**config.mk**
```make
export PLATFORM = ihp-sg13g2
export DESIGN_NAME = uart_sw_nch
export DESIGN_NICKNAME = d
export VERILOG_FILES = /design/src/rtl/uart_sw_nch.sv
export SDC_FILE = /design/constraint.sdc
export NUM_CORES = 1
export LEC_CHECK = 0
export BUFFER_PORTS_ARGS = -buffer_cell sg13g2_buf_2
export CORE_MARGIN = 17
export CORE_UTILIZATION = 25
export CTS_CLUSTER_DIAMETER = 120
export DETAILED_ROUTE_END_ITERATION = 10
export GPL_TIMING_DRIVEN = 1
export PLACE_DENSITY_LB_ADDON = 0.25
export SLEW_MARGIN = 15
export SYNTH_ARGS = -nofsm -noshare
export SYNTH_HDL_FRONTEND = slang
export SYNTH_SLANG_ARGS = --single-unit
```
**constraint.sdc**
```tcl
create_clock -name clk -period 11.38 [get_ports clk]
set_clock_uncertainty 0.2 [all_clocks]
set_input_delay 0 -clock clk [delete_from_list [all_inputs] [get_ports clk]]
set_output_delay 0 -clock clk [all_outputs]
set_load 0.05 [all_outputs]
```
**src/rtl/uart_sw_nch.sv**
```systemverilog
// UART with four elaboration-time baud rates, a TX serializer and an RX deserializer feeding a FWFT FIFO.
// Define UART_PARITY_EN to add a parity bit (sense PARITY_ODD) to both directions.
module uart_sw_nch #(
  parameter int unsigned CLOCK_FREQ = 100_000_000,
  parameter int unsigned RATE0      = 115200,
  parameter int unsigned RATE1      = 9600,
  parameter int unsigned RATE2      = 57600,
  parameter int unsigned RATE3      = 19200,
  parameter int unsigned DATA_BITS  = 8,
  parameter int unsigned FIFO_DEPTH = 16,
  parameter int unsigned PARITY_ODD = 0
) (
  input  logic                          clk,
  input  logic                          rst,
  input  logic [1:0]                    baud_sel,
  input  logic [DATA_BITS-1:0]          tx_data,
  input  logic                          tx_start,
  output logic                          tx,
  output logic                          tx_idle,
  output logic                          tx_done,
  input  logic                          rx,
  output logic [DATA_BITS-1:0]          rx_data,
  output logic                          rx_valid,
  input  logic                          rx_rd,
  input  logic                          rx_clr,
  output logic [$clog2(FIFO_DEPTH):0]   rx_count,
  output logic                          rx_overrun,
  output logic                          rx_frame_err,
  output logic                          rx_parity_err
);

  localparam int unsigned PER0    = (CLOCK_FREQ + RATE0 / 2) / RATE0;
  localparam int unsigned PER1    = (CLOCK_FREQ + RATE1 / 2) / RATE1;
  localparam int unsigned PER2    = (CLOCK_FREQ + RATE2 / 2) / RATE2;
  localparam int unsigned PER3    = (CLOCK_FREQ + RATE3 / 2) / RATE3;
  localparam int unsigned PER01   = (PER0 > PER1) ? PER0 : PER1;
  localparam int unsigned PER23   = (PER2 > PER3) ? PER2 : PER3;
  localparam int unsigned PER_MAX = (PER01 > PER23) ? PER01 : PER23;
  localparam int unsigned CW      = $clog2(PER_MAX + 1);
  localparam int unsigned BW      = $clog2(DATA_BITS);
  localparam int unsigned AW      = $clog2(FIFO_DEPTH);
  localparam int unsigned NW      = AW + 1;

  if (DATA_BITS < 5 || DATA_BITS > 8 || FIFO_DEPTH < 2 || FIFO_DEPTH > 64 || PARITY_ODD > 1)
  begin : g_param_chk
    $error("uart_sw_nch: illegal parameter value");
  end

  typedef enum logic [2:0] {
    S_IDLE   = 3'd0,
    S_START  = 3'd1,
    S_DATA   = 3'd2,
`ifdef UART_PARITY_EN
    S_PARITY = 3'd3,
`endif
    S_STOP   = 3'd4
  } state_t;

  function automatic logic [CW-1:0] sel_per(input logic [1:0] s);
    case (s)
      2'd0:    return CW'(PER0);
      2'd1:    return CW'(PER1);
      2'd2:    return CW'(PER2);
      default: return CW'(PER3);
    endcase
  endfunction

  // ---------------- transmitter ----------------
  state_t               tx_state, tx_state_d;
  logic [CW-1:0]        tx_cnt, tx_cnt_d, tx_per, tx_per_d;
  logic [BW-1:0]        tx_bit, tx_bit_d;
  logic [DATA_BITS-1:0] tx_shift, tx_shift_d;
  logic                 tx_line_d, tx_idle_d, tx_done_d, tx_last;
`ifdef UART_PARITY_EN
  logic                 tx_par, tx_par_d;
`endif

  always_ff @(posedge clk or posedge rst) begin
    if (rst) begin
      tx_state <= S_IDLE;
      tx_cnt   <= '0;
      tx_per   <= '0;
      tx_bit   <= '0;
      tx_shift <= '0;
      tx       <= 1'b1;
      tx_idle  <= 1'b1;
      tx_done  <= 1'b0;
`ifdef UART_PARITY_EN
      tx_par   <= 1'b0;
`endif
    end else begin
      tx_state <= tx_state_d;
      tx_cnt   <= tx_cnt_d;
      tx_per   <= tx_per_d;
      tx_bit   <= tx_bit_d;
      tx_shift <= tx_shift_d;
      tx       <= tx_line_d;
      tx_idle  <= tx_idle_d;
      tx_done  <= tx_done_d;
`ifdef UART_PARITY_EN
      tx_par   <= tx_par_d;
`endif
    end
  end

  // Outputs are decoded from the next state so they line up with the state register.
  always_comb begin
    tx_state_d = tx_state;
    tx_cnt_d   = tx_cnt;
    tx_per_d   = tx_per;
    tx_bit_d   = tx_bit;
    tx_shift_d = tx_shift;
    tx_last    = (tx_cnt == tx_per - CW'(1));
`ifdef UART_PARITY_EN
    tx_par_d   = tx_par;
`endif
    case (tx_state)
      S_IDLE: begin
        if (tx_start) begin
          tx_state_d = S_START;
          tx_cnt_d   = '0;
          tx_shift_d = tx_data;
          tx_per_d   = sel_per(baud_sel);
`ifdef UART_PARITY_EN
          tx_par_d   = ^tx_data ^ 1'(PARITY_ODD);
`endif
        end
      end
      S_START: begin
        if (tx_last) begin
          tx_state_d = S_DATA;
          tx_cnt_d   = '0;
          tx_bit_d   = '0;
        end else tx_cnt_d = tx_cnt + CW'(1);
      end
      S_DATA: begin
        if (tx_last) begin
          tx_cnt_d   = '0;
          tx_shift_d = tx_shift >> 1;
          tx_bit_d   = tx_bit + BW'(1);
          if (tx_bit == BW'(DATA_BITS - 1)) begin
`ifdef UART_PARITY_EN
            tx_state_d = S_PARITY;
`else
            tx_state_d = S_STOP;
`endif
          end
        end else tx_cnt_d = tx_cnt + CW'(1);
      end
`ifdef UART_PARITY_EN
      S_PARITY: begin
        if (tx_last) begin
          tx_state_d = S_STOP;
          tx_cnt_d   = '0;
        end else tx_cnt_d = tx_cnt + CW'(1);
      end
`endif
      S_STOP: begin
        if (tx_last) tx_state_d = S_IDLE;
        else         tx_cnt_d   = tx_cnt + CW'(1);
      end
      default: tx_state_d = S_IDLE;
    endcase

    case (tx_state_d)
      S_START:  tx_line_d = 1'b0;
      S_DATA:   tx_line_d = tx_shift_d[0];
`ifdef UART_PARITY_EN
      S_PARITY: tx_line_d = tx_par_d;
`endif
      default:  tx_line_d = 1'b1;
    endcase
    tx_idle_d = (tx_state_d == S_IDLE);
    tx_done_d = (tx_state_d == S_STOP) && (tx_cnt_d == tx_per_d - CW'(1));
  end

  // ---------------- receiver ----------------
  logic [1:0]           rx_sync;
  logic                 rx_s, rx_prev;
  state_t               rx_state, rx_state_d;
  logic [CW-1:0]        rx_cnt, rx_cnt_d, rx_per, rx_per_d;
  logic [BW-1:0]        rx_bit, rx_bit_d;
  logic [DATA_BITS-1:0] rx_shift, rx_shift_d;
  logic                 rx_push, rx_push_d, rx_ferr_ev, rx_ferr_d, rx_last, rx_half;
`ifdef UART_PARITY_EN
  logic                 rx_par_bad, rx_par_bad_d, rx_perr_ev, rx_perr_d;
`endif

  assign rx_s = rx_sync[1];

  always_ff @(posedge clk or posedge rst) begin
    if (rst) begin
      rx_sync    <= 2'b11;
      rx_prev    <= 1'b1;
      rx_state   <= S_IDLE;
      rx_cnt     <= '0;
      rx_per     <= '0;
      rx_bit     <= '0;
      rx_shift   <= '0;
      rx_push    <= 1'b0;
      rx_ferr_ev <= 1'b0;
`ifdef UART_PARITY_EN
      rx_par_bad <= 1'b0;
      rx_perr_ev <= 1'b0;
`endif
    end else begin
      rx_sync    <= {rx_sync[0], rx};
      rx_prev    <= rx_s;
      rx_state   <= rx_state_d;
      rx_cnt     <= rx_cnt_d;
      rx_per     <= rx_per_d;
      rx_bit     <= rx_bit_d;
      rx_shift   <= rx_shift_d;
      rx_push    <= rx_push_d;
      rx_ferr_ev <= rx_ferr_d;
`ifdef UART_PARITY_EN
      rx_par_bad <= rx_par_bad_d;
      rx_perr_ev <= rx_perr_d;
`endif
    end
  end

  // Start on a falling edge, confirm at half a bit, then sample every bit period.
  always_comb begin
    rx_state_d = rx_state;
    rx_cnt_d   = rx_cnt;
    rx_per_d   = rx_per;
    rx_bit_d   = rx_bit;
    rx_shift_d = rx_shift;
    rx_push_d  = 1'b0;
    rx_ferr_d  = 1'b0;
    rx_last    = (rx_cnt == rx_per - CW'(1));
    rx_half    = (rx_cnt == (rx_per >> 1) - CW'(1));
`ifdef UART_PARITY_EN
    rx_par_bad_d = rx_par_bad;
    rx_perr_d    = 1'b0;
`endif
    case (rx_state)
      S_IDLE: begin
        if (rx_prev && !rx_s) begin
          rx_state_d = S_START;
          rx_cnt_d   = '0;
          rx_per_d   = sel_per(baud_sel);
        end
      end
      S_START: begin
        if (rx_half) begin
          rx_cnt_d   = '0;
          rx_bit_d   = '0;
          rx_state_d = rx_s ? S_IDLE : S_DATA;
        end else rx_cnt_d = rx_cnt + CW'(1);
      end
      S_DATA: begin
        if (rx_last) begin
          rx_cnt_d   = '0;
          rx_shift_d = {rx_s, rx_shift[DATA_BITS-1:1]};
          rx_bit_d   = rx_bit + BW'(1);
          if (rx_bit == BW'(DATA_BITS - 1)) begin
`ifdef UART_PARITY_EN
            rx_state_d = S_PARITY;
`else
            rx_state_d = S_STOP;
`endif
          end
        end else rx_cnt_d = rx_cnt + CW'(1);
      end
`ifdef UART_PARITY_EN
      S_PARITY: begin
        if (rx_last) begin
          rx_cnt_d     = '0;
          rx_par_bad_d = ((^rx_shift) ^ rx_s) != 1'(PARITY_ODD);
          rx_state_d   = S_STOP;
        end else rx_cnt_d = rx_cnt + CW'(1);
      end
`endif
      S_STOP: begin
        if (rx_last) begin
          rx_state_d = S_IDLE;
          if (!rx_s) rx_ferr_d = 1'b1;
`ifdef UART_PARITY_EN
          else if (rx_par_bad) rx_perr_d = 1'b1;
`endif
          else rx_push_d = 1'b1;
        end else rx_cnt_d = rx_cnt + CW'(1);
      end
      default: rx_state_d = S_IDLE;
    endcase
  end

  // ---------------- RX FIFO and sticky flags ----------------
  logic [DATA_BITS-1:0] mem [FIFO_DEPTH];
  logic [AW-1:0]        wr_ptr, rd_ptr;
  logic                 full, empty, do_push, do_pop, ovf;
  logic [NW-1:0]        count_nxt;

  assign full      = (rx_count == NW'(FIFO_DEPTH));
  assign empty     = (rx_count == '0);
  assign do_pop    = rx_rd && !empty;
  assign do_push   = rx_push && (!full || do_pop);
  assign ovf       = rx_push && full && !do_pop;
  assign count_nxt = rx_count + NW'(do_push) - NW'(do_pop);
  assign rx_data   = mem[rd_ptr];

  // rx_clr wins over any same-cycle push or pop.
  always_ff @(posedge clk or posedge rst) begin
    if (rst) begin
      for (int i = 0; i < int'(FIFO_DEPTH); i++) mem[i] <= '0;
      wr_ptr       <= '0;
      rd_ptr       <= '0;
      rx_count     <= '0;
      rx_valid     <= 1'b0;
      rx_overrun   <= 1'b0;
      rx_frame_err <= 1'b0;
    end else if (rx_clr) begin
      wr_ptr       <= '0;
      rd_ptr       <= '0;
      rx_count     <= '0;
      rx_valid     <= 1'b0;
      rx_overrun   <= 1'b0;
      rx_frame_err <= 1'b0;
    end else begin
      if (do_push) begin
        mem[wr_ptr] <= rx_shift;
        wr_ptr      <= wr_ptr + AW'(1);
      end
      if (do_pop) rd_ptr <= rd_ptr + AW'(1);
      rx_count     <= count_nxt;
      rx_valid     <= (count_nxt != '0);
      rx_overrun   <= rx_overrun | ovf;
      rx_frame_err <= rx_frame_err | rx_ferr_ev;
    end
  end

`ifdef UART_PARITY_EN
  always_ff @(posedge clk or posedge rst) begin
    if (rst)         rx_parity_err <= 1'b0;
    else if (rx_clr) rx_parity_err <= 1'b0;
    else             rx_parity_err <= rx_parity_err | rx_perr_ev;
  end
`else
  assign rx_parity_err = 1'b0;
`endif

endmodule
```
Yosys cells after proc, flatten, opt, wreduce, memory -nomap -nowiden

Index checks and enable logic that the tools add are counted.

Memories kept: 0
Bits in writable memories: 0
Memory bits (read-only): 0
Input port bits: 16
Output and inout bits: 20
Logic and storage cells: 175
Register bits: 236
Latch bits: 0

Shift-type cells: 0
Multiply operators: 0
Divide/modulo/power cells: 0
Bitwise operators: 5
Equality and inequality tests: 27
Multiplexer cells: 55
Magnitude comparators: 3
Reductions and logical operators: 33
Add/subtract/negate cells: 12

Operators with widths:

| cell                                                 | count |
|---|---|
| bitwise mux 128 bit                                  | 1 |
| 2-to-1 mux 14 bit                                    | 9 |
| one-hot mux 14 bit (3 select lines)                  | 2 |
| equality test 14 bit                                 | 4 |
| one-hot mux 14 bit (4 select lines)                  | 1 |
| 2-to-1 mux 3 bit                                     | 14 |
| subtractor 14 x 1 -> 14 bit (second input constant)  | 3 |
| 2-to-1 mux 8 bit                                     | 5 |
| binary-select mux 8 bit (select 4 bit)               | 1 |
| demux 8 bit (select 4 bit)                           | 1 |
| adder 14 x 1 -> 14 bit (second input constant)       | 2 |
| one-hot mux 3 bit (4 select lines)                   | 2 |
| inequality test 2 bit (second input constant)        | 9 |
| 2-to-1 mux 4 bit                                     | 4 |
| one-hot mux 8 bit (2 select lines)                   | 1 |
| equality test 3 bit (second input constant)          | 5 |
| subtractor 13 x 1 -> 14 bit (second input constant)  | 1 |
| one-hot mux 3 bit (2 select lines)                   | 2 |
| AND reduction 3 bit                                  | 4 |
| >= comparator 5 bit (second input constant)          | 2 |
| inverter 4 -> 5 bit                                  | 2 |
| nonzero test 2 bit                                   | 5 |
| equality test 3 x 1 -> 1 bit (second input constant) | 3 |
| equality test 3 x 2 -> 1 bit (second input constant) | 3 |
| 25 further kinds                                     | 49 |

Depth between registers and ports, before layout

Gate-level depths: netlist of the first run.

Depth after elaboration: 9
Depth in mapped cells: 14
Depth with buffers taken out: 10

Least setup slack after synthesis of the first run

No wires, ideal clock.

Path kind: register to register
From: register tx_per[3]
To: register tx_done
Data arrival time: 1.928 ns
Path buffers: 3
Data required time: 11.044 ns
Stages on the path, launching flop included: 14
Setup time: 0.136 ns
Setup slack: 9.116 ns
Period minus slack after synthesis: 2.264 ns
Cells stage by stage: dfrbpq_1 > buf_8 > nor4_2 > nand3_1 > buf_4 > or3_1 > a221oi_1 > and4_1 > nand2b_1 > buf_2 > or3_1 > a221oi_1 > nand4_1 > nor4_2

Cells in the longest elaborated chain, start to end: 6
Elaborated cells between the ends (all ways): 15
Classes of those cells: 2 x add/sub; 3 x eq/ne; 9 x mux; 1 x reduce/logical

RTL lines:

| item                                                                                             | RTL line | text |
|---|---|---|
| start: declaration                                                                               | 70       | `logic [CW-1:0] tx_cnt, tx_cnt_d, tx_per, tx_per_d;` |
| start signal: assignment                                                                         | 94       | `tx_per <= tx_per_d;` |
| subtractor 14 x 1 -> 14 bit                                                                      | 113      | `tx_last = (tx_cnt == tx_per - CW'(1));` |
| equality test 14 bit                                                                             | 113      |  |
| 2-to-1 mux 14 bit (tied with other cells)                                                        | 130, 137 |  |
| one-hot mux 14 bit (3 select lines) / one-hot mux 3 bit (4 select lines) (equally long branches) | 117      | `case (tx_state)` |
| equality test 14 bit / equality test 3 bit (equally long branches)                               | 174      | `tx_done_d = (tx_state_d == S_STOP) && (tx_cnt_d == tx_per_d - CW'(1));` |
| logical AND 1 bit *                                                                              | 174      |  |
| via tx_done_d                                                                                    | 73       | `logic tx_line_d, tx_idle_d, tx_done_d, tx_last;` |
| end signal: assignment                                                                           | 99       | `tx_done <= tx_done_d;` |
| end: declaration                                                                                 | 20       | `output logic tx_done,` |

Mark *: on every way through the listed nets, which the timed path passes. The rest lies on a longest branch.
A chain may end at the register's enable or synchronous reset.

Worst setup path after layout of the first run

Same ends and word-level chain as after synthesis.

==> results.txt, run 1 <==
----------------------------------------------------
[Global route]
  Residual overflow from global routing ... 0
  Pin count of the biggest net entering global routing ... 9
  Global-route wire length before repair ... 74.7 mm
  Number of global-route vias before repair ... 10432
  Overall Global Routing Usage ... 0.0545
  Initial antenna violation count ... 0

[Routing]
  Detailed-route via count ... 9734
  Total DRC errors in the routed layout ... 0
  Total routed wirelength ... 49.0 mm
  Wire length per cell ... 36.0 um
  Final antenna-violating net count ... 0
  Routed via count divided by cell count ... 7.14
  Number of iterations in the first detailed-routing pass ... 4
  Initial DRC count ... 486

[Placed design]
  Buffers on Ports ... 34
  Post-Place Cell Area ... 23800 um^2
  Final HPWL DP ... 35.8 mm
  Final Wtd Congestion ... 0.489

[Synthesis]
  Ranking of synthesized cells by instance count ... dfrbpq_1 (231), mux2_1 (158), buf_1 (123), nor2_1 (86), nand2_1 (85)
  Most frequently used flop master after synthesis ... dfrbpq_1
  Net count of the mapped netlist ... 1318
  Cell count after synthesis ... 1302
  Multiplexer area fraction after synthesis ... 0.183
  Count of warnings emitted by yosys ... 1
  Leading cell type by number of instances after synthesis ... dfrbpq_1
  Compound-gate portion of the synthesized area ... 0.0885
  Cell types occupying the most area after synthesis ... dfrbpq_1 (48%), mux2_1 (12%), mux4_1 (6.2%), buf_1 (3.8%), o21ai_1 (3.2%)
  Sequential element share of the synthesized area ... 0.476
  Number of storage elements in the synthesis netlist ... 231
  Share of synthesized cell area in and, or, nand and nor gates ... 0.159
  Synthesized cell area ... 23800 um^2
  Library cell occupying the most area in the post-synthesis netlist ... dfrbpq_1
  Synthesized-area fraction occupied by xor and xnor cells ... 0.0330
  Fraction of synthesized cell area taken by the top area cell type ... 0.476
  Unique cell type count in the Yosys netlist ... 34
  Main combinational cell family by area after synthesis ... multiplexers
  Avg Inst Size Synth ... 18.3 um^2

[Floorplanning]
  Die Width ... 342 um
  Initial core utilization ... 0.252
  Number of rows in the core area ... 81
  # Taps ... 0
  Core area ... 94200 um^2
  Die Height ... 342 um
  Overall die area ... 117000 um^2
  Top-level I/O count ... 36

[STA]
  Final critical-path required period ... 3.02 ns
  Pins over their fanout limit ... 0
  Final number of hold-violating endpoints ... 0
  Worst-margin pin slew ... 1.37 ns
  Part of the cycle the worst path needs ... 0.265
  Slew HR ... 0.453
  Post-Route Setup TNS ... 0 ns
  Fmax ... 331 MHz
  Count of final setup violators ... 0
  Max-slew violations ... 0
  Setup repair after global routing missed its margin ... no

[Critical path]
  Worst endpoint data arrival time ... 2.94 ns
  Depth of the worst register-to-register path ... 10
  Maximum fanout encountered on the critical timing path ... 7
  Required time of the worst setup path ... 11.31 ns
  Endpoint of the worst-slack reg-to-reg timing path ... tx_done
  Crit. End Element ... flop
  Worst setup path class ... flop to flop
  Crit. Startpoint ... tx_per[3]
  Launch point of the worst reg-to-reg path ... tx_per[3]
  Worst R2R Setup Slack ... 8.36 ns
  Critical path startpoint category ... flop

[Clock tree]
  Number of sinks on the clock net ... 231
  CTS H-Tree Depth ... 3
  Clock transition at the registers of the reported paths ... 0.03 ns
  Clock latency on the worst-skew pair ... 0.27 ns
  Post-CTS Setup Inserts ... 0
  Clock tree from TritonCTS ... built
  Hold-fix buffers, CTS ... 16
  Number of cells upsized or downsized after cts ... 0
  CTS Root Cell ... buf_16
  Inserted Clock Buffers ... 38
  CTS max path bufs ... 3

[Power and ir drop]
  Leakage power figure ... 4420 nW
  Max IR drop VDD ... 1.04 mV
  PD cells ... 88.8 nW/um^2

[Min path]
  Startpoint of the tightest hold check path ... rx_sync[0]
  Worst min-delay path category ... flop to flop
  Worst hold stages ... 0
  Hold worst-path end ... rx_sync[1]

[Layout]
  Design area ... 25900 um^2
  # diodes ... 0
  Number of nets in the layout ... 1377
  Area delta synth->final ... 8.93%
  Filler instances ... 6210
  Share of cells above drive strength 1 ... 0.0594

[Run]
  Total of max-cap violations ... 0

[Run status]
  Status ... finished clean

----------------------------------------------------
power by group:
part,internal [mW],switching (mW)
Sequential,1.14,0.0343
Combinational,0.171,0.162
Clock,0.524,0.262
Total,1.84,0.458
metal layers:
| layer | vias up | wire, um | track usage |
|---|---|---|---|
| Metal3 | 151 | 23600 | 0.0972 |
| Metal5 | - | 10 | 0 |
| Metal4 | 3 | 1070 | 0.000647 |
| Metal2 | 4656 | 24400 | 0.122 |
| Metal1 | 4924 | - | - |
cell usage in the layout, fill, tap and decap left out, types with 39 or more instances in the layout:
cell type	count
inv_1	54
nand2_1	85
mux2_1	158
nor2_1	86
nor3_1	48
mux4_1	39
o21ai_1	84
buf_1	116
a21oi_1	50
buf_16	41
dfrbpq_1	231
worst max-delay path: stages (launching register included):
cell and delay [ns]:
dfrbpq_1 0.24, nor4_2 0.28, nand3_1 0.26, or3_1 0.19, a221oi_1 0.25, nand4_1 0.38
o21ai_1 0.46, o21ai_1 0.14, nor4_1 0.14, nand4_1 0.17, nor4_2 0.16
worst max path at each step:
stage / cells past startpoint / end / slack [ns]
final: 10 / tx_done / 8.36
after global routing: 10 / tx_done / 8.12
after CTS: 10 / tx_done / 8.40
after detailed placement: 10 / tx_done / 8.42
after global placement: 10 / tx_done / 8.47
after floorplan: 1 / mem[0] / 7.06
layout make-up:
class                      count  area (um^2)  area share
inverter                      53          288      0.0111
multi-input combinational    870        11000       0.425
clock inverter                 1         5.44    0.000210
sequential                   231        11300       0.437
timing repair buffer         166         1410      0.0545
clock buffer                  41         1860      0.0718
tie                            1         7.26    0.000280
cells by family (layout without fill, tap and decap cells):
family / count (synthesis) / in the layout
compound gates: 207 / 207
buf+inv: 200 / 261
mux: 197 / 197
simple gates: 412 / 412
xor+xnor: 54 / 54
flops: 231 / 231
other cells: 1 / 1
through the flow:
step	std cells	power [mW]	hold WS [ns]	setup slack (ns)	util
after floorplan	1302	1.46	-0.149	7.06	-
after global placement	1305	1.52	-0.0894	8.47	0.252
after detailed placement	1305	1.52	-0.0839	8.42	0.252
after CTS	1363	2.31	0.0286	8.40	0.275
after global routing	1363	2.38	0.0493	8.12	0.275
final	1363	2.30	0.0291	8.36	0.275
registers in the layout (all words and copies together), names as in the netlist, 4 cells and up:
signal and cells:
tx_shift 8, tx_per 14, wr_ptr 4, rx_count 5, rx_shift 8, mem 128, rd_ptr 4, rx_cnt 14
tx_cnt 14, rx_per 9
Power figures use the tool's default switching activity.
==> run 2, diff against run 1 <==
- clock period: 11.38 -> 2.9 ns (I/O delays scaled with it)
==> run 2 against run 1 <==
Against the previous run: highest routed layer is now Metal4; hold slack got worse by 0.0012 ns; critical path type unchanged; die area is the same; maximum frequency up 13%; register-to-register slack lost 8.1 ns; final area rose by 0.99%; total power rose to 3.9 times the previous value; critical endpoint unchanged.
==> results.txt, run 2 (synthesis gave the netlist of run 1 again) <==
----------------------------------------------------
[Run status]
  Status ... finished clean (unchanged)

[Routing]
  Detailed-route via count ... 9698 (was 9734)
  Total DRC errors in the routed layout ... 0 (unchanged)
  Initial DRC count ... 494 (was 486)
  Total routed wirelength ... 48.9 mm (was 49.0 mm)
  Final antenna-violating net count ... 0 (unchanged)
  Number of iterations in the first detailed-routing pass ... 5 (was 4)
  Routed via count divided by cell count ... 6.97 (was 7.14)
  Wire length per cell ... 35.1 um (was 36.0 um)

[Clock tree]
  Clock transition at the registers of the reported paths ... 0.03 ns (about the same)
  Clock tree from TritonCTS ... built (unchanged)
  Clock latency on the worst-skew pair ... 0.27 ns (about the same)
  Number of sinks on the clock net ... 231 (unchanged)
  Number of cells upsized or downsized after cts ... 0 (unchanged)
  CTS H-Tree Depth ... 3 (unchanged)
  Inserted Clock Buffers ... 38 (unchanged)
  Hold-fix buffers, CTS ... 16 (unchanged)
  Post-CTS Setup Inserts ... 0 (unchanged)
  CTS Root Cell ... buf_16 (unchanged)
  CTS max path bufs ... 3 (unchanged)

[STA]
  Setup repair after global routing missed its margin ... no (unchanged)
  Final worst hold slack ... 0.0279 ns (was 0.0291 ns)
  Max-slew violations ... 0 (unchanged)
  Pins over their fanout limit ... 0 (unchanged)
  Fmax ... 375 MHz (was 331 MHz)
  Count of final setup violators ... 0 (unchanged)
  Final number of hold-violating endpoints ... 0 (unchanged)
  Worst Setup Slack, final ... 0.236 ns (was 8.36 ns)
  Slew HR ... 0.484 (was 0.453)
  Worst-margin pin slew ... 1.29 ns (was 1.37 ns)
  Post-Route Setup TNS ... 0 ns (unchanged)
  Final critical-path required period ... 2.66 ns (was 3.02 ns)
  Part of the cycle the worst path needs ... 0.919 (was 0.265)

[Critical path]
  Worst R2R Setup Slack ... 0.24 ns (was 8.36 ns)
  Worst setup path class ... flop to flop (unchanged)
  Critical path startpoint category ... flop (unchanged)
  Required time of the worst setup path ... 2.82 ns (was 11.31 ns)
  Crit path buffers/inverters ... 2 (was 0)
  Top Family by Delay on Critical Path ... simple AND/OR/NAND/NOR gates (unchanged)
  Worst endpoint data arrival time ... 2.59 ns (was 2.94 ns)
  Crit. End Element ... flop (unchanged)
  Worst-path cell chain ... nor4_2, nand3_1, or3_1, a221oi_1, nand4_1, buf_1, buf_1, nor2_1, nand3b_1, and4_1, nand4_1, nor4_2 (was nor4_2, nand3_1, or3_1, a221oi_1, nand4_1, o21ai_1, o21ai_1, nor4_1, nand4_1, nor4_2)
  Largest stage delay, worst path ... 0.29 ns (was 0.46 ns)
  CP max-delay cell ... nand4_1 (was o21ai_1)
  Maximum fanout encountered on the critical timing path ... 7 (unchanged)

[Power and ir drop]
  PD cells ... 345 nW/um^2 (was 88.8 nW/um^2)
  Leakage power figure ... 4400 nW (was 4420 nW)
  PnR Total Power ... 9.03 mW (was 2.30 mW)
  Max IR drop VDD ... 4.12 mV (was 1.04 mV)

[Floorplanning]
  Die Width ... 342 um (unchanged)
  Number of rows in the core area ... 81 (unchanged)
  Initial core utilization ... 0.252 (unchanged)
  Top-level I/O count ... 36 (unchanged)
  Die Height ... 342 um (unchanged)
  Overall die area ... 117000 um^2 (unchanged)
  # Taps ... 0 (unchanged)
  Core area ... 94200 um^2 (unchanged)

[Layout]
  Most frequent standard cell in the layout excluding fill and tap cells ... dfrbpq_1 (unchanged)
  Number of nets in the layout ... 1406 (was 1377)
  Number of flip-flops under the largest register name ... 128 (unchanged)
  Largest reg by FF count ... mem (unchanged)
  # diodes ... 0 (unchanged)
  Non-Filler Instances ... 1392 (was 1363)
  Share of cells above drive strength 1 ... 0.0682 (was 0.0594)
  Utilization of the core after routing ... 0.278 (was 0.275)
  Area delta synth->final ... 10.0% (was 8.93%)
  Highest-count cells in the layout ignoring fill and taps ... dfrbpq_1 (231), mux2_1 (158), buf_1 (132) (was dfrbpq_1 (231), mux2_1 (158), buf_1 (116))
  Design area ... 26200 um^2 (was 25900 um^2)

[Placed design]
  Pre-CTS WS ... 0.256 ns (was 8.42 ns)
  Final Wtd Congestion ... 0.483 (was 0.489)
  Final HPWL DP ... 36.4 mm (was 35.8 mm)
  Post-Place Cell Area ... 24000 um^2 (was 23800 um^2)
  Placed Cells incl. Taps ... 1334 (was 1305)
  Buffers on Ports ... 34 (unchanged)

[Global route]
  Global-route wire length before repair ... 75.0 mm (was 74.7 mm)
  Number of global-route vias before repair ... 10514 (was 10432)
  Overall Global Routing Usage ... 0.0546 (was 0.0545)
  Residual overflow from global routing ... 0 (unchanged)
  Pin count of the biggest net entering global routing ... 9 (unchanged)
  Initial antenna violation count ... 0 (unchanged)

[Min path]
  Worst min-delay path category ... flop to flop (unchanged)

[Run]
  Total of max-cap violations ... 0 (unchanged)

----------------------------------------------------
## run 2: cell types whose count changed in the layout (fill, tap and decap cells not counted), sizes merged
| cell | change |
|---|---|
| buf | +29 |
## run 2: report_power, final
group	internal, mW	switching [mW]
registers	4.49	0.148
logic	0.680	0.618
clock network	2.06	1.03
total	7.23	1.80
## run 2: metal layers
metal,up-vias,wire length [um],track usage
Metal3,140,23700,0.0967
Metal1,4980,-,-
Metal5,-,0,0
Metal4,0,1030,0.00129
Metal2,4578,24100,0.123
## run 2: final timing paths
kind | start | to | cells after the start
setup / recovery | tx_per[3] | tx_done | 12
max in group asynchronous | rst | mem[20] | 7
hold reg to reg | rx_sync[0] | rx_sync[1] | 0
hold / removal | rx_sync[0] | rx_sync[1] | 0
min in group asynchronous | rst | rx_per[4] | 3
setup reg to reg | tx_per[3] | tx_done | 12
## run 2: layout make-up
class	count	area (um^2)
sequential	231	11300
clock buffer	41	1860
timing repair buffer	195	1670
multi-input combinational	870	11000
fill	6223	68000
clock inverter	1	5.44
tie	1	7.26
inverter	53	290
## run 2: worst register-to-register path: stages, from the launching register on
cell and delay, ns:
dfrbpq_1 0.23, nor4_2 0.27, nand3_1 0.14, or3_1 0.16
a221oi_1 0.26, nand4_1 0.29, buf_1 0.19, buf_1 0.14
nor2_1 0.10, nand3b_1 0.10, and4_1 0.14, nand4_1 0.14
nor4_2 0.16
==> run 3, diff against run 2 <==
- CORE_MARGIN: 17 -> 22
==> run 3 against run 2 <==
Against the previous run: wire length up 0.58%; clock-buffer cell count unchanged; combinational power about the same; non-clock buffer count down 4; first-iteration DRC count down 8.3%; sequential power about the same; via count up 1.7%; critical endpoint unchanged.
==> results.txt, run 3 (synthesis gave the netlist of run 1 again) <==
----------------------------------------------------
[Run status]
  Status ... finished clean (unchanged)

[Power and ir drop]
  Internal power ... 7.23 mW (about the same)
  Max IR drop VDD ... 4.39 mV (was 4.12 mV)
  Part of the total power dissipated in sequential elements ... 0.516 (was 0.514)
  Fraction of power consumed by the clock network ... 0.341 (was 0.343)
  Leakage power figure ... 4410 nW (was 4400 nW)
  PD cells ... 345 nW/um^2 (about the same)
  Switching power share of the total ... 0.197 (was 0.199)
  Power spent charging and discharging nets ... 1.77 mW (was 1.80 mW)
  Power share of the combinational group ... 0.143 (was 0.144)

[Min path]
  Startpoint of the tightest hold check path ... tx_data[7] (was rx_sync[0])
  Worst hold stages ... 4 (was 0)
  Hold worst-path end ... tx_shift[7] (was rx_sync[1])
  Worst min-delay path category ... input port to flop (was flop to flop)

[Layout]
  # diodes ... 0 (unchanged)
  Area delta synth->final ... 9.87% (was 10.0%)
  Highest-count cells in the layout ignoring fill and taps ... dfrbpq_1 (231), mux2_1 (158), buf_1 (134) (was dfrbpq_1 (231), mux2_1 (158), buf_1 (132))
  Most frequent standard cell in the layout excluding fill and tap cells ... dfrbpq_1 (unchanged)
  Combined area of the multi-input logic cells ... 11000 um^2 (about the same)
  Storage element area ... 11300 um^2 (unchanged)
  Largest reg by FF count ... mem (unchanged)
  Filler instances ... 6246 (was 6223)
  Share of cells above drive strength 1 ... 0.0634 (was 0.0682)
  Number of flip-flops under the largest register name ... 128 (unchanged)
  Number of nets in the layout ... 1402 (was 1406)

[Routing]
  Total DRC errors in the routed layout ... 0 (unchanged)
  Final antenna-violating net count ... 0 (unchanged)
  Wire length per cell ... 35.4 um (was 35.1 um)
  Routed via count divided by cell count ... 7.11 (was 6.97)
  Initial DRC count ... 453 (was 494)
  Detailed-route via count ... 9862 (was 9698)
  Number of iterations in the first detailed-routing pass ... 5 (unchanged)
  Total routed wirelength ... 49.1 mm (was 48.9 mm)

[STA]
  Worst-margin pin slew ... 1.12 ns (was 1.29 ns)
  Final worst hold slack ... 0.0851 ns (was 0.0279 ns)
  Count of final setup violators ... 0 (unchanged)
  Post-Route Setup TNS ... 0 ns (unchanged)
  Setup repair after global routing missed its margin ... no (unchanged)
  Pins over their fanout limit ... 0 (unchanged)
  Final number of hold-violating endpoints ... 0 (unchanged)
  Fmax ... 374 MHz (was 375 MHz)
  Final critical-path required period ... 2.67 ns (was 2.66 ns)
  Slew HR ... 0.553 (was 0.484)
  Max-slew violations ... 0 (unchanged)
  Part of the cycle the worst path needs ... 0.921 (was 0.919)

[Clock tree]
  CTS Root Cell ... buf_16 (unchanged)
  Inserted Clock Buffers ... 38 (unchanged)
  CTS max path bufs ... 3 (unchanged)
  Clock tree from TritonCTS ... built (unchanged)
  Clock transition at the registers of the reported paths ... 0.03 ns (about the same)
  CTS H-Tree Depth ... 3 (unchanged)
  Number of sinks on the clock net ... 231 (unchanged)
  Clock latency on the worst-skew pair ... 0.27 ns (about the same)
  Post-CTS Setup Inserts ... 0 (unchanged)

[Floorplanning]
  Overall die area ... 124000 um^2 (was 117000 um^2)
  Die Height ... 352 um (was 342 um)
  Number of rows in the core area ... 81 (unchanged)
  Die Width ... 352 um (was 342 um)
  Initial core utilization ... 0.252 (about the same)
  Top-level I/O count ... 36 (unchanged)
  Core area ... 94400 um^2 (was 94200 um^2)
  # Taps ... 0 (unchanged)

[Critical path]
  Largest stage delay, worst path ... 0.29 ns (about the same)
  Critical path startpoint category ... flop (unchanged)
  Crit. End Element ... flop (unchanged)
  Depth of the worst register-to-register path ... 12 (unchanged)
  Worst R2R Setup Slack ... 0.23 ns (was 0.24 ns)
  CP max-delay cell ... nor4_2 (was nand4_1)
  Worst-path cell chain ... nor4_2, nand3_1, buf_1, xnor2_1, nor3_1, nand4_1, buf_1, o21ai_1, nor2_2, mux2_1, or4_1, nor4_2 (was nor4_2, nand3_1, or3_1, a221oi_1, nand4_1, buf_1, buf_1, nor2_1, nand3b_1, and4_1, nand4_1, nor4_2)
  Maximum fanout encountered on the critical timing path ... 7 (unchanged)
  Endpoint of the worst-slack reg-to-reg timing path ... tx_done (unchanged)
  Worst setup path class ... flop to flop (unchanged)
  Launch point of the worst reg-to-reg path ... tx_per[3] (unchanged)
  Required time of the worst setup path ... 2.83 ns (was 2.82 ns)
  Worst endpoint data arrival time ... 2.60 ns (was 2.59 ns)

[Run]
  Total of max-cap violations ... 0 (unchanged)

[Placed design]
  Final Wtd Congestion ... 0.507 (was 0.483)
  Buffers on Ports ... 34 (unchanged)
  Final HPWL DP ... 36.7 mm (was 36.4 mm)

[Global route]
  Global-route track usage on Metal3 ... 0.0938 (was 0.0967)
  Pin count of the biggest net entering global routing ... 9 (unchanged)
  Number of global-route vias before repair ... 10494 (was 10514)
  Global-route wire length before repair ... 75.1 mm (was 75.0 mm)
  Layer with the highest usage ... Metal2 (unchanged)
  Global routing Metal4 resource utilization ... 0.000686 (was 0.00129)
  Global-route track usage on Metal2 ... 0.116 (was 0.123)
  Residual overflow from global routing ... 0 (unchanged)
  Overall Global Routing Usage ... 0.0520 (was 0.0546)
  Initial antenna violation count ... 0 (unchanged)

----------------------------------------------------
==> run 3: cell types whose count changed in the layout (fill, tap and decap cells not counted), sizes merged <==
cell	change
dlygate4sd3	+2
buf	-6
==> run 3: layout make-up <==
cell class,count,share of cell area
repair buffers,191,0.0620
clock inverters,1,0.000208
clock buffers,41,0.0712
flip-flops and latches,231,0.433
inverters,53,0.0111
tie cells,1,0.000278
multi-input cells,870,0.422
==> run 3: power groups by stage <==
stage	Combinational (mW)	Sequential (mW)	Clock, mW
final	1.29	4.65	3.07
after global routing	1.40	4.67	3.24
after CTS	1.29	4.64	3.12
after detailed placement	1.27	4.68	0
after global placement	1.26	4.68	0
after floorplan	1.09	4.62	0
==> run 3: worst max-delay path by stage <==
stage | start | endpoint | slack (ns) | cells past startpoint
floorplan | rst | mem[0] | 0.51 | 1
global placement | tx_per[2] | tx_done | 0.35 | 12
detailed placement | tx_per[2] | tx_done | 0.26 | 11
CTS | tx_per[2] | tx_done | 0.26 | 11
global route | tx_per[3] | tx_done | 0.007 | 13
finish | tx_per[3] | tx_done | 0.23 | 12
==> run 3: metal layers <==
metal	vias up	part of all wire	routed length, um
Metal2	4697	0.48	23700
Metal3	172	0.49	24000
Metal4	13	0.027	1320
Metal1	4980	-	-
Metal5	-	0.0018	90
==> run 3: per-stage QoR <==
step | cells | utilization | total power, mW | setup WS [ns] | area (um^2)
after floorplan | 1302 | - | 5.72 | 0.512 | 23800
after global placement | 1328 | 0.254 | 5.94 | 0.348 | 24000
after detailed placement | 1328 | 0.254 | 5.94 | 0.261 | 24000
after CTS | 1388 | 0.277 | 9.05 | 0.257 | 26100
after global routing | 1388 | 0.277 | 9.31 | 0.00721 | 26100
final | 1388 | 0.277 | 9.00 | 0.228 | 26100
==> run 3: repair_timing <==
action,CTS,global route
endpoints found under the setup margin,0,1
resized for setup,0,1
hold buffers,18,0
endpoints found under the hold margin,49,0
==> run 3: critical path: cells and delay by family, from the launching register on <==
family                 cells  cell delay, ns
multiplexers               1            0.14
flip-flops                 1            0.24
AND/OR/NAND/NOR            7            1.20
AO/OA/AOI/OAI              1            0.27
XOR/XNOR                   1            0.16
buffers and inverters      2            0.32
